`src/rtl/snake_pkg.sv`:
```
// -----------------------------------------------------------------------------
// snake_pkg
// Shared definitions for the snake game datapath: game-state and direction
// encodings, grid geometry and the snake start position. The game-state
// encodings are also used by the food generator and the state controller.
// -----------------------------------------------------------------------------
`timescale 1ns/1ps
package snake_pkg;

    typedef enum logic [1:0] {
        ST_PLAY  = 2'b00,
        ST_PAUSE = 2'b01,
        ST_INIT  = 2'b10,
        ST_OVER  = 2'b11
    } game_state_e;

    typedef enum logic [1:0] {
        DIR_UP    = 2'b00,
        DIR_DOWN  = 2'b01,
        DIR_LEFT  = 2'b10,
        DIR_RIGHT = 2'b11
    } dir_e;

    // Columns 0 and GRID_W-1, rows 0 and GRID_H-1 are wall.
    localparam int GRID_W  = 32;
    localparam int GRID_H  = 24;

    // Head position after reset / INIT; the body trails to the left of it.
    localparam int START_X = 15;
    localparam int START_Y = 11;

    // Direction that would turn the snake back onto its own neck.
    function automatic dir_e reverse_dir(input dir_e d);
        case (d)
            DIR_UP:   return DIR_DOWN;
            DIR_DOWN: return DIR_UP;
            DIR_LEFT: return DIR_RIGHT;
            default:  return DIR_LEFT;
        endcase
    endfunction

endpackage

```
`src/rtl/snake_move_hit_cmp.sv`:
```
// -----------------------------------------------------------------------------
// snake_hit_cmp
// Compares one grid point against the live segments of the snake body.
//   pt_x, pt_y    point under test
//   seg_x, seg_y  segment register file, index 0 is the head
//   length        live segment count (indices 0..length-1 are live)
//   skip_head     ignore index 0 (used when the point is the new head itself)
//   exclude_tail  ignore index length-1 (tail vacates on a non-growing step)
//   hit           1 when any considered live segment sits on the point
// -----------------------------------------------------------------------------
`timescale 1ns/1ps
module snake_hit_cmp #(
    parameter int MAX_LEN = 16
) (
    input  logic [4:0] pt_x,
    input  logic [4:0] pt_y,
    input  logic [4:0] seg_x [MAX_LEN],
    input  logic [4:0] seg_y [MAX_LEN],
    input  logic [4:0] length,
    input  logic       skip_head,
    input  logic       exclude_tail,
    output logic       hit
);

    // NOTE: hit is given a default before the loop so no path leaves it
    // unassigned; without it always_comb would infer a latch.
    always_comb begin
        hit = 1'b0;
        for (int j = 0; j < MAX_LEN; j++) begin
            if ((5'(j) < length) &&
                !(skip_head && (j == 0)) &&
                !(exclude_tail && (5'(j) == length - 5'd1)) &&
                (seg_x[j] == pt_x) && (seg_y[j] == pt_y)) begin
                hit = 1'b1;
            end
        end
    end

endmodule

```
`src/rtl/snake_move.sv`:
```
// -----------------------------------------------------------------------------
// snake_move
// Snake body engine: holds the segment coordinates, steps them on each
// movement tick, flags food consumption and wall/self collisions, and answers
// per-cell body queries for the renderer.
//   clk, rst            clock, synchronous active-high reset
//   game_state          PLAY / PAUSE / INIT / OVER (snake_pkg encodings)
//   move_tick           one-cycle step strobe
//   dir_in              requested direction
//   food_x, food_y      current food cell
//   get_food            one-cycle pulse after the head moves onto the food
//   crash               one-cycle pulse after a wall or self collision
//   head_x, head_y      head cell
//   length              live segment count
//   query_x, query_y    render query cell
//   query_hit           combinational: a live segment occupies the query cell
// -----------------------------------------------------------------------------
`timescale 1ns/1ps
module snake_move
    import snake_pkg::*;
#(
    parameter int MAX_LEN  = 16,
    parameter int INIT_LEN = 3
) (
    input  logic       clk,
    input  logic       rst,
    input  logic [1:0] game_state,
    input  logic       move_tick,
    input  logic [1:0] dir_in,
    input  logic [4:0] food_x,
    input  logic [4:0] food_y,
    output logic       get_food,
    output logic       crash,
    output logic [4:0] head_x,
    output logic [4:0] head_y,
    output logic [4:0] length,
    input  logic [4:0] query_x,
    input  logic [4:0] query_y,
    output logic       query_hit
);

    logic [4:0] seg_x [MAX_LEN];
    logic [4:0] seg_y [MAX_LEN];
    dir_e       cur_dir;
    dir_e       last_step_dir;

    logic [4:0] nh_x;
    logic [4:0] nh_y;
    logic       wall_hit;
    logic       self_hit;
    logic       grow;

    game_state_e state;
    assign state = game_state_e'(game_state);

    // Candidate next head. No wrap handling: a wall cell is reached first.
    always_comb begin
        nh_x = seg_x[0];
        nh_y = seg_y[0];
        case (cur_dir)
            DIR_UP:    nh_y = seg_y[0] - 5'd1;
            DIR_DOWN:  nh_y = seg_y[0] + 5'd1;
            DIR_LEFT:  nh_x = seg_x[0] - 5'd1;
            default:   nh_x = seg_x[0] + 5'd1;
        endcase
    end

    assign wall_hit = (nh_x == 5'd0) || (nh_x == 5'(GRID_W - 1)) ||
                      (nh_y == 5'd0) || (nh_y == 5'(GRID_H - 1));
    assign grow     = (nh_x == food_x) && (nh_y == food_y);

    // The tail only counts as an obstacle when the snake grows this step;
    // otherwise it moves out of the way in the same step.
    snake_hit_cmp #(.MAX_LEN(MAX_LEN)) u_self_cmp (
        .pt_x         (nh_x),
        .pt_y         (nh_y),
        .seg_x        (seg_x),
        .seg_y        (seg_y),
        .length       (length),
        .skip_head    (1'b1),
        .exclude_tail (!grow),
        .hit          (self_hit)
    );

    snake_hit_cmp #(.MAX_LEN(MAX_LEN)) u_query_cmp (
        .pt_x         (query_x),
        .pt_y         (query_y),
        .seg_x        (seg_x),
        .seg_y        (seg_y),
        .length       (length),
        .skip_head    (1'b0),
        .exclude_tail (1'b0),
        .hit          (query_hit)
    );

    // NOTE: all state here uses non-blocking assignments so every register
    // samples the pre-edge values; the shift loop depends on this.
    always_ff @(posedge clk) begin
        if (rst || (state == ST_INIT)) begin
            // NOTE: the whole segment file is loaded here, not just the live
            // part, because the start layout is a defined game position.
            for (int i = 0; i < MAX_LEN; i++) begin
                seg_x[i] <= 5'(START_X - i);
                seg_y[i] <= 5'(START_Y);
            end
            length        <= 5'(INIT_LEN);
            cur_dir       <= DIR_RIGHT;
            last_step_dir <= DIR_RIGHT;
            get_food      <= 1'b0;
            crash         <= 1'b0;
        end else begin
            get_food <= 1'b0;
            crash    <= 1'b0;
            if (state == ST_PLAY) begin
                // Compared against the last committed step, so two presses
                // between ticks cannot add up to a 180-degree turn.
                if (dir_e'(dir_in) != reverse_dir(last_step_dir)) begin
                    cur_dir <= dir_e'(dir_in);
                end
                if (move_tick) begin
                    if (wall_hit || self_hit) begin
                        crash <= 1'b1;
                    end else begin
                        for (int i = MAX_LEN - 1; i >= 1; i--) begin
                            seg_x[i] <= seg_x[i-1];
                            seg_y[i] <= seg_y[i-1];
                        end
                        seg_x[0]      <= nh_x;
                        seg_y[0]      <= nh_y;
                        last_step_dir <= cur_dir;
                        if (grow) begin
                            get_food <= 1'b1;
                            // At full length the shift simply drops the tail.
                            if (length != 5'(MAX_LEN)) begin
                                length <= length + 5'd1;
                            end
                        end
                    end
                end
            end
        end
    end

    assign head_x = seg_x[0];
    assign head_y = seg_y[0];

endmodule

```
`config.mk`:
```
export PLATFORM = asap7
export DESIGN_NAME = snake_move
export DESIGN_NICKNAME = d
export VERILOG_FILES = /design/src/rtl/snake_pkg.sv /design/src/rtl/snake_move_hit_cmp.sv /design/src/rtl/snake_move.sv
export SDC_FILE = /design/constraint.sdc
export NUM_CORES = 1
export LEC_CHECK = 0
export ABC_AREA = 0
export BUFFER_PORTS_ARGS = -buffer_cell BUFx2_ASAP7_75t_R
export CAP_MARGIN = 20
export CORE_UTILIZATION = 50
export CORNER = BC
export DETAILED_ROUTE_END_ITERATION = 8
export PLACE_DENSITY_LB_ADDON = 0.25
export SLEW_MARGIN = 5
export SYNTH_ARGS = -nofsm -noshare
export SYNTH_HDL_FRONTEND = slang
export SYNTH_SLANG_ARGS = --single-unit
```
`constraint.sdc`:
```
# times in ps, capacitances in fF
create_clock -name clk -period 480 [get_ports clk]
set_input_delay 48 -clock clk [delete_from_list [all_inputs] [get_ports clk]]
set_output_delay 48 -clock clk [all_outputs]
set_load 5 [all_outputs]
```
==> results.py, run 1 <==
metrics = {
    "synth": {
        "mappedNetlistNets": 1414,
        "synth.distinct_cells": 39,
        "post_synth.cell_area_avg_um2": 0.1324,
        "mapped_area_um2": 183.3,
        "postSynth.asyncResetShare": 0,
        "synthTopCellsByArea": "DFFHQNx1, XNOR2x2, NAND2x1",
        "gate_count_after_technology_mapping": 1384,
        "seq_area_frac_synth": 0.2721,
        "synth_top_cell_by_area": "DFFHQNx1",
        "yosys_warnings": 1,
        "synth_seq_cells": 171,
        "yosys_most_used_dff": "DFFHQNx1",
        "yosysTopAreaCellShare": 0.2721,
    },
    "worst_setup_path": {
        "critical_path_required_ps": 533,
        "worst_r2r_path_depth": 19,
        "crit_path_start": "cur_dir[0]",
        "endpoint_kind": "register",
        "crit_fanout": 22,
        "worstReg2RegStart": "cur_dir[0]",
        "critPathKind": "register to register",
        "worstPathArrival_ps": 524,
        "startpoint_type": "register",
    },
    "clocking": {
        "clock_sink_count": 171,
        "root_buffer_master": "BUFx4",
        "htree_num_levels": 4,
        "max-clock-path-buffers": 2,
        "worst_skew_pair.late_latency_ps": 67,
        "cts_tree": "built",
        "hold_buffers": 0,
        "post_cts_clock_slew_at_the_launch_and_capture_registers_of_the_worst_setup_and_hold_paths_ps": 16,
        "numCtsBuffers": 17,
    },
    "floorplanning": {
        "core_footprint_um2": 361.3,
        "die_area_um2": 447.1,
        "rows": 70,
        "chipHeight_um": 21.14,
        "num_io_pins": 45,
        "initial_core_util": 0.5072,
        "fp.dieW_um": 21.14,
    },
    "final_layout": {
        "layout.cells.most_common": "XNOR2x2",
        "area_growth_synth_to_finish_pct": 6.365,
        "design.final.nets": 1436,
        "mostFrequentLayoutCells": "XNOR2x2, DFFHQNx1, NAND2x1",
        "layout.core_utilization": 0.5395,
        "antennaDiodeCount": 0,
        "proportion_of_layout_cells_with_a_drive_suffix_above_1": 0.4475,
    },
    "hold_path": {
        "worstHoldStart": "rst",
        "holdPathStages": 3,
        "min_path_type": "input port to register",
    },
    "routing": {
        "routed_wirelength_mm": 4.775,
        "ant_nets": 0,
        "detailed_route_via_count": 12940,
        "route.detailed.drc": 0,
        "detail_route.wl_per_cell_um": 3.063,
        "initialDrtViolationCount": 233,
        "first_pass_drt_iterations": 4,
        "routed_via_count_divided_by_cell_count": 8.300,
    },
    "sta": {
        "report.final.slew_viol_count": 0,
        "tns_ps": 0,
        "min_period_ps": 471.2,
        "achievable-frequency_mhz": 2122,
        "finalSetupViolCount": 0,
        "worst_hold_slack_after_final_layout_ps": 2.573,
        "final-hold-violation-count": 0,
        "fin_ws_ps": 8.766,
        "finalCritPeriodShare": 0.9817,
        "worst-slew-pin-transition_ps": 207.6,
        "clock-skew-final_ps": 5.326,
        "slew_hr": 0.3511,
    },
    "placed_design": {
        "placement.setup.worst_slack_ps": -4.663,
        "port_buffers": 44,
        "detailed_place_hpwl_mm": 3.194,
        "routabilityCongestion": 0.6018,
    },
    "global_routing": {
        "grt_overflow": 0,
        "grt_pass1_vias": 11080,
        "grt_start_max_net_pins": 89,
        "global_route_wire_length_before_repair_mm": 6.729,
        "grt.total_usage": 0.1230,
    },
    "job": {
        "maxCapViolCount": 0,
    },
    "power_and_ir_drop": {
        "power.density_mw_per_mm2": 7912,
        "ir_drop_v": 0.004779,
        "power.static_leakage_nw": 151.7,
    },
    "status": {
        "status": "finished, final reports clean",
    },
}
-- cells in the mapped netlist (3+ instances only) --
library cell  number
OAI21x1            3
AND2x2            15
NAND2x1          167
AOI211x1           4
OA21x2            10
OR3x1             36
DFFHQNx1         171
NAND3x1            4
BUFx2             83
NOR2x1            14
OAI22x1            3
AND5x1            12
XNOR2x1            4
BUFx12f            6
BUFx6f             7
AND3x1            17
AO21x2            16
AO21x1           140
XOR2x2            48
AOI21x1            8
OR2x2              8
FAx1               3
BUFx3             22
XNOR2x2          278
OR5x1             22
INVx2              6
AND4x1            28
OA211x2           87
INVx1             99
OR4x1             50
-- path summary, 6_finish.rpt --
check                           to  slack (ps)
setup / recovery         head_y[0]           9
hold / removal            get_food           3
setup reg to reg         head_y[0]           9
hold reg to reg   last_step_dir[0]          50
-- cells by family after synthesis --
logic type	after synthesis	share of synthesized area
adders and majority gates	3	0.003342
and+or+nand+nor	377	0.1946
buffers and inverters	225	0.08449
xor gates and xnor gates	330	0.2891
DFF	171	0.2721
AOI/OAI and AO/OA	278	0.1563
-- sequential cells by signal, summed over array words and instances (netlist names) --
register,count
head_y,5
head_x,5
get_food,1
seg_y,75
seg_x,75
cur_dir,2
length,5
last_step_dir,2
crash,1
-- worst max-delay path: stages (launching register included) --
cell      delay [ps]
DFFHQNx1          42
INVx2              8
AND2x4            16
FAx1              20
INVx1             16
FAx1              20
XOR2x2            29
AND2x2            15
XNOR2x2           29
BUFx6f            18
XOR2x2            21
AND5x1            18
AND3x1            13
OA211x2           27
OR4x1             29
OR4x2             42
BUFx6f            24
OR3x1             30
XNOR2x1           18
NAND2x1            8
-- layout make-up --
class	instances	area, µm²
flip-flops and latches	171	49.86
clock buffers	23	4.943
inverters	105	4.680
clock inverters	9	0.8456
well taps	140	4.082
repair buffers	122	12.20
multi-input cells	989	118.3
fillers	1794	166.4
-- what timing repair did --
action | in CTS | in global routing
setup buffers | 0 | 21
endpoints found under the setup margin | 13 | 140
cloned | 0 | 5
gates resized for setup | 2 | 16
pin swaps | 0 | 3
-- where the power goes --
group	leakage (nW)	switching [mW]	internal [mW]
sequential	24.6	0.0170	0.559
clock	5.40	0.234	0.303
combinational	122	0.192	0.237
-- per-layer routing --
metal	part of all wire	routed length (µm)	global-route usage
M2	0.37	1763	0.2891
M3	0.50	2395	0.2577
M4	0.12	551	0.02986
M5	0.013	63	0.01702
M6	0	0	0
M7	0	0	0
-- through the flow --
stage,cells,power [mW],area [µm²]
floorplan,1384,0.9589,183.5
global placement,1499,1.005,185.3
detailed placement,1499,1.007,185.3
CTS,1531,1.526,191.1
global route,1559,1.568,194.9
finish,1559,1.542,194.9
No activity file was read; power rests on OpenSTA's default activity.
==> inputs of run 2 (changes only) <==
- ABC_AREA: 0 -> unset
- CORE_ASPECT_RATIO: unset -> 2
- SYNTH_HIERARCHICAL: unset -> 1
- SYNTH_MINIMUM_KEEP_SIZE: unset -> 0
==> run 2 against run 1 <==
  * Worst setup slack got worse by 49 ps
  * Critical endpoint is now seg_x[70]
  * The run now ends with setup timing unresolved
  * Clock skew up 7.1 ps
  * Flip-flop and latch count unchanged
  * Register-to-register slack lost 49 ps
  * Combinational power increased by 4%
==> results.py, run 2 <==
metrics = {
    "status": {
        "status": "complete, but fails checks",
        "failed_checks": "setup timing",
    },
    "clocking": {
        "post_cts_clock_slew_at_the_launch_and_capture_registers_of_the_worst_setup_and_hold_paths_ps": 11,
        "root_buffer_master": "BUFx8",
        "htree_num_levels": 4,
        "worst_skew_pair.late_latency_ps": 68,
        "max-clock-path-buffers": 2,
        "cts_tree": "built",
        "numCtsBuffers": 17,
        "clock_sink_count": 171,
    },
    "power_and_ir_drop": {
        "clkPwrFrac": 0.408,
        "comb_power_share": 0.261,
        "power.static_leakage_nw": 171.9,
        "power.sequential.fraction": 0.331,
        "power.switching_fraction": 0.2623,
        "switching_power_uw": 449.7,
        "power.density_mw_per_mm2": 7961,
        "internal_power_mw": 1.264,
        "ir_drop_v": 0.003625,
    },
    "synth": {
        "mapped_area_um2": 194.0,
        "gate_count_after_technology_mapping": 1543,
        "synthTopCellsByArea": "XNOR2x2, DFFHQNx1, OR3x1",
        "post_synth.cell_area_avg_um2": 0.1257,
        "seq_area_frac_synth": 0.2570,
        "postSynth.asyncResetShare": 0,
        "most_frequently_used_cell_type_in_the_post_synthesis_netlist": "XNOR2x2",
        "yosys_most_used_dff": "DFFHQNx1",
        "yosysTopAreaCellShare": 0.2620,
        "yosys-top-cells-count": "XNOR2x2, INVx1, OR3x1, DFFHQNx1, AO21x1",
        "synth.distinct_cells": 39,
        "yosys_warnings": 34,
        "synth_top_cell_by_area": "XNOR2x2",
        "synth_seq_cells": 171,
    },
    "final_layout": {
        "top_regs": "seg_x (75), seg_y (75)",
        "mostFrequentLayoutCells": "XNOR2x2, INVx1, OR3x1",
        "antennaDiodeCount": 0,
        "filler_cell_count": 2073,
        "stdcell_count": 1808,
        "layout.cells.most_common": "XNOR2x2",
        "area_growth_synth_to_finish_pct": 10.98,
        "proportion_of_layout_cells_with_a_drive_suffix_above_1": 0.4327,
        "layout.core_utilization": 0.5634,
        "final_cell_area_um2": 215.3,
        "design.final.nets": 1622,
    },
    "global_routing": {
        "global_route_wire_length_before_repair_mm": 7.700,
        "grt_pass1_vias": 12740,
        "grt_overflow": 0,
        "grt_start_max_net_pins": 83,
        "grt.total_usage": 0.1371,
    },
    "routing": {
        "ant_nets": 0,
        "detail_route.wl_per_cell_um": 3.009,
        "m4WireLength_um": 347,
        "routed_via_count_divided_by_cell_count": 7.960,
        "routed_wirelength_mm": 5.441,
        "first_pass_drt_iterations": 5,
        "initialDrtViolationCount": 285,
        "detail_route.wirelength.m2_mm": 1.672,
        "m3RoutedLength_mm": 3.153,
        "route.detailed.drc": 0,
        "detailed_route_via_count": 14390,
    },
    "worst_setup_path": {
        "worstPathCellList": "INVx2 > NAND2x2 > FAx1 > INVx1 > FAx1 > NAND2x1 > OA21x2 > XNOR2x2 > NAND2x1 > OR5x1 > INVx3 > OR2x6 > OR5x1 > AO32x1 > OR5x1 > OR3x2 > AO31x2 > AO211x2 > BUFx6f > NOR2x2 > BUFx6f > BUFx6f > OA211x2",
        "startpoint_type": "register",
        "critPathMaxStageDelay_ps": 45,
        "crit_fanout": 12,
        "critical_path.slowest_cell": "DFFHQNx1",
        "worstPathArrival_ps": 571,
        "critical_path_buf_inv_count": 6,
        "critical_path_required_ps": 530,
        "endpoint_kind": "register",
        "critPathTopFamily": "simple AND/OR/NAND/NOR gates",
        "critPathKind": "register to register",
    },
    "placed_design": {
        "place.detailed.instances": 1755,
        "postPlaceCellArea_um2": 202.9,
        "port_buffers": 44,
        "detailed_place_hpwl_mm": 3.882,
        "routabilityCongestion": 0.6796,
    },
    "job": {
        "maxCapViolCount": 0,
    },
    "sta": {
        "fin_ws_ps": -40.10,
        "worst-slew-pin-transition_ps": 194.4,
        "min_period_ps": 520.1,
        "rsz0062_at_grt": "true",
        "finalCritPeriodShare": 1.084,
        "final-hold-violation-count": 0,
        "clock-skew-final_ps": 12.40,
        "slew_hr": 0.3925,
        "achievable-frequency_mhz": 1923,
        "finalSetupViolCount": 169,
        "report.final.slew_viol_count": 0,
    },
    "floorplanning": {
        "rows": 102,
        "die_area_um2": 475.6,
        "initial_core_util": 0.5077,
        "fp.dieW_um": 15.93,
        "chipHeight_um": 29.86,
        "core_footprint_um2": 382.2,
        "num_io_pins": 45,
    },
    "hold_path": {
        "min_path_type": "input port to register",
    },
}
==> run 2: cell count changes after synthesis, sizes merged, moves of 12 or more <==
cell,before,now
AND4,29,70
AND5,12,24
AO21,156,104
BUF,120,139
INV,105,192
NAND2,167,97
OR3,36,188
OR4,50,22
OR5,22,7
XNOR2,282,331
XOR2,48,4
==> run 2: cell families after synthesis <==
kind of cell / share of synthesized area
compound gates: 0.1302
xor+xnor: 0.2780
fa+ha+maj: 0.004208
buf+inv: 0.1096
flops: 0.2570
other cells: 0.0004509
simple gates: 0.2205
==> run 2: tightest hold or removal path: stages <==
cell and delay, ps:
BUFx2 10, BUFx2 14, OR3x1 11, INVx1 5
==> run 2: timing repair <==
action / 4_1_cts / 5_1_grt
resized for setup: 27 / 25
setup buffers: 11 / 8
setup endpoints to repair: 169 / 169
hold buffers: 1 / 0
pin swaps: 6 / 19
cloned: 3 / 0
hold endpoints to repair: 1 / 0
==> run 2: area by class of cell <==
type | count | area (µm²) | area share
Clock inverter | 4 | 0.3937 | 0.001828
Sequential cell | 171 | 49.86 | 0.2316
Multi-Input combinational cell | 1039 | 124.7 | 0.5791
Inverter | 192 | 8.442 | 0.03920
Timing Repair Buffer | 166 | 18.27 | 0.08484
Tap cell | 204 | 5.949 | 0.02763
Clock buffer | 28 | 7.538 | 0.03501
Tie cell | 4 | 0.1750 | 0.0008125
==> run 2: stage by stage <==
step                      hold slack, ps  setup TNS, ps  power (mW)  setup slack (ps)
final                              11.60          -5689       1.714            -40.10
after global routing               9.819          -6936       1.742            -47.47
after CTS                          1.578          -5387       1.708            -39.47
after detailed placement           46.96          -5187       1.013            -36.75
after floorplan                    45.95          -9548      0.9651            -65.45
after global placement             46.96          -3980       1.011            -29.81
==> run 2: final timing paths <==
kind / startpoint / end / slack, ps / cells after the start
worst max-delay path: cur_dir[0] / seg_x[70] / -40 / 23
worst min-delay path: rst / get_food / 12 / 4
worst max register to register: cur_dir[0] / seg_x[70] / -40 / 23
worst min register to register: seg_x[36] / seg_x[36] / 48 / 2
==> run 2: routing by layer <==
layer | global-route usage | up-vias | share of wire
M7 | 0.0005836 | - | 0.00037
M6 | 0.0001358 | 2 | 0.00092
M5 | 0.04841 | 4 | 0.048
M4 | 0.02367 | 146 | 0.064
M3 | 0.3343 | 903 | 0.58
M2 | 0.2466 | 8129 | 0.31
M1 | - | 5208 | -
==> run 2: power by group through the flow <==
stage                     clock, mW  combinational (mW)  sequential [mW]
after floorplan                   0               0.381            0.584
after global placement            0               0.427            0.584
after detailed placement          0               0.429            0.584
after CTS                     0.702               0.438            0.568
after global routing          0.719               0.455            0.567
final                         0.700               0.447            0.567
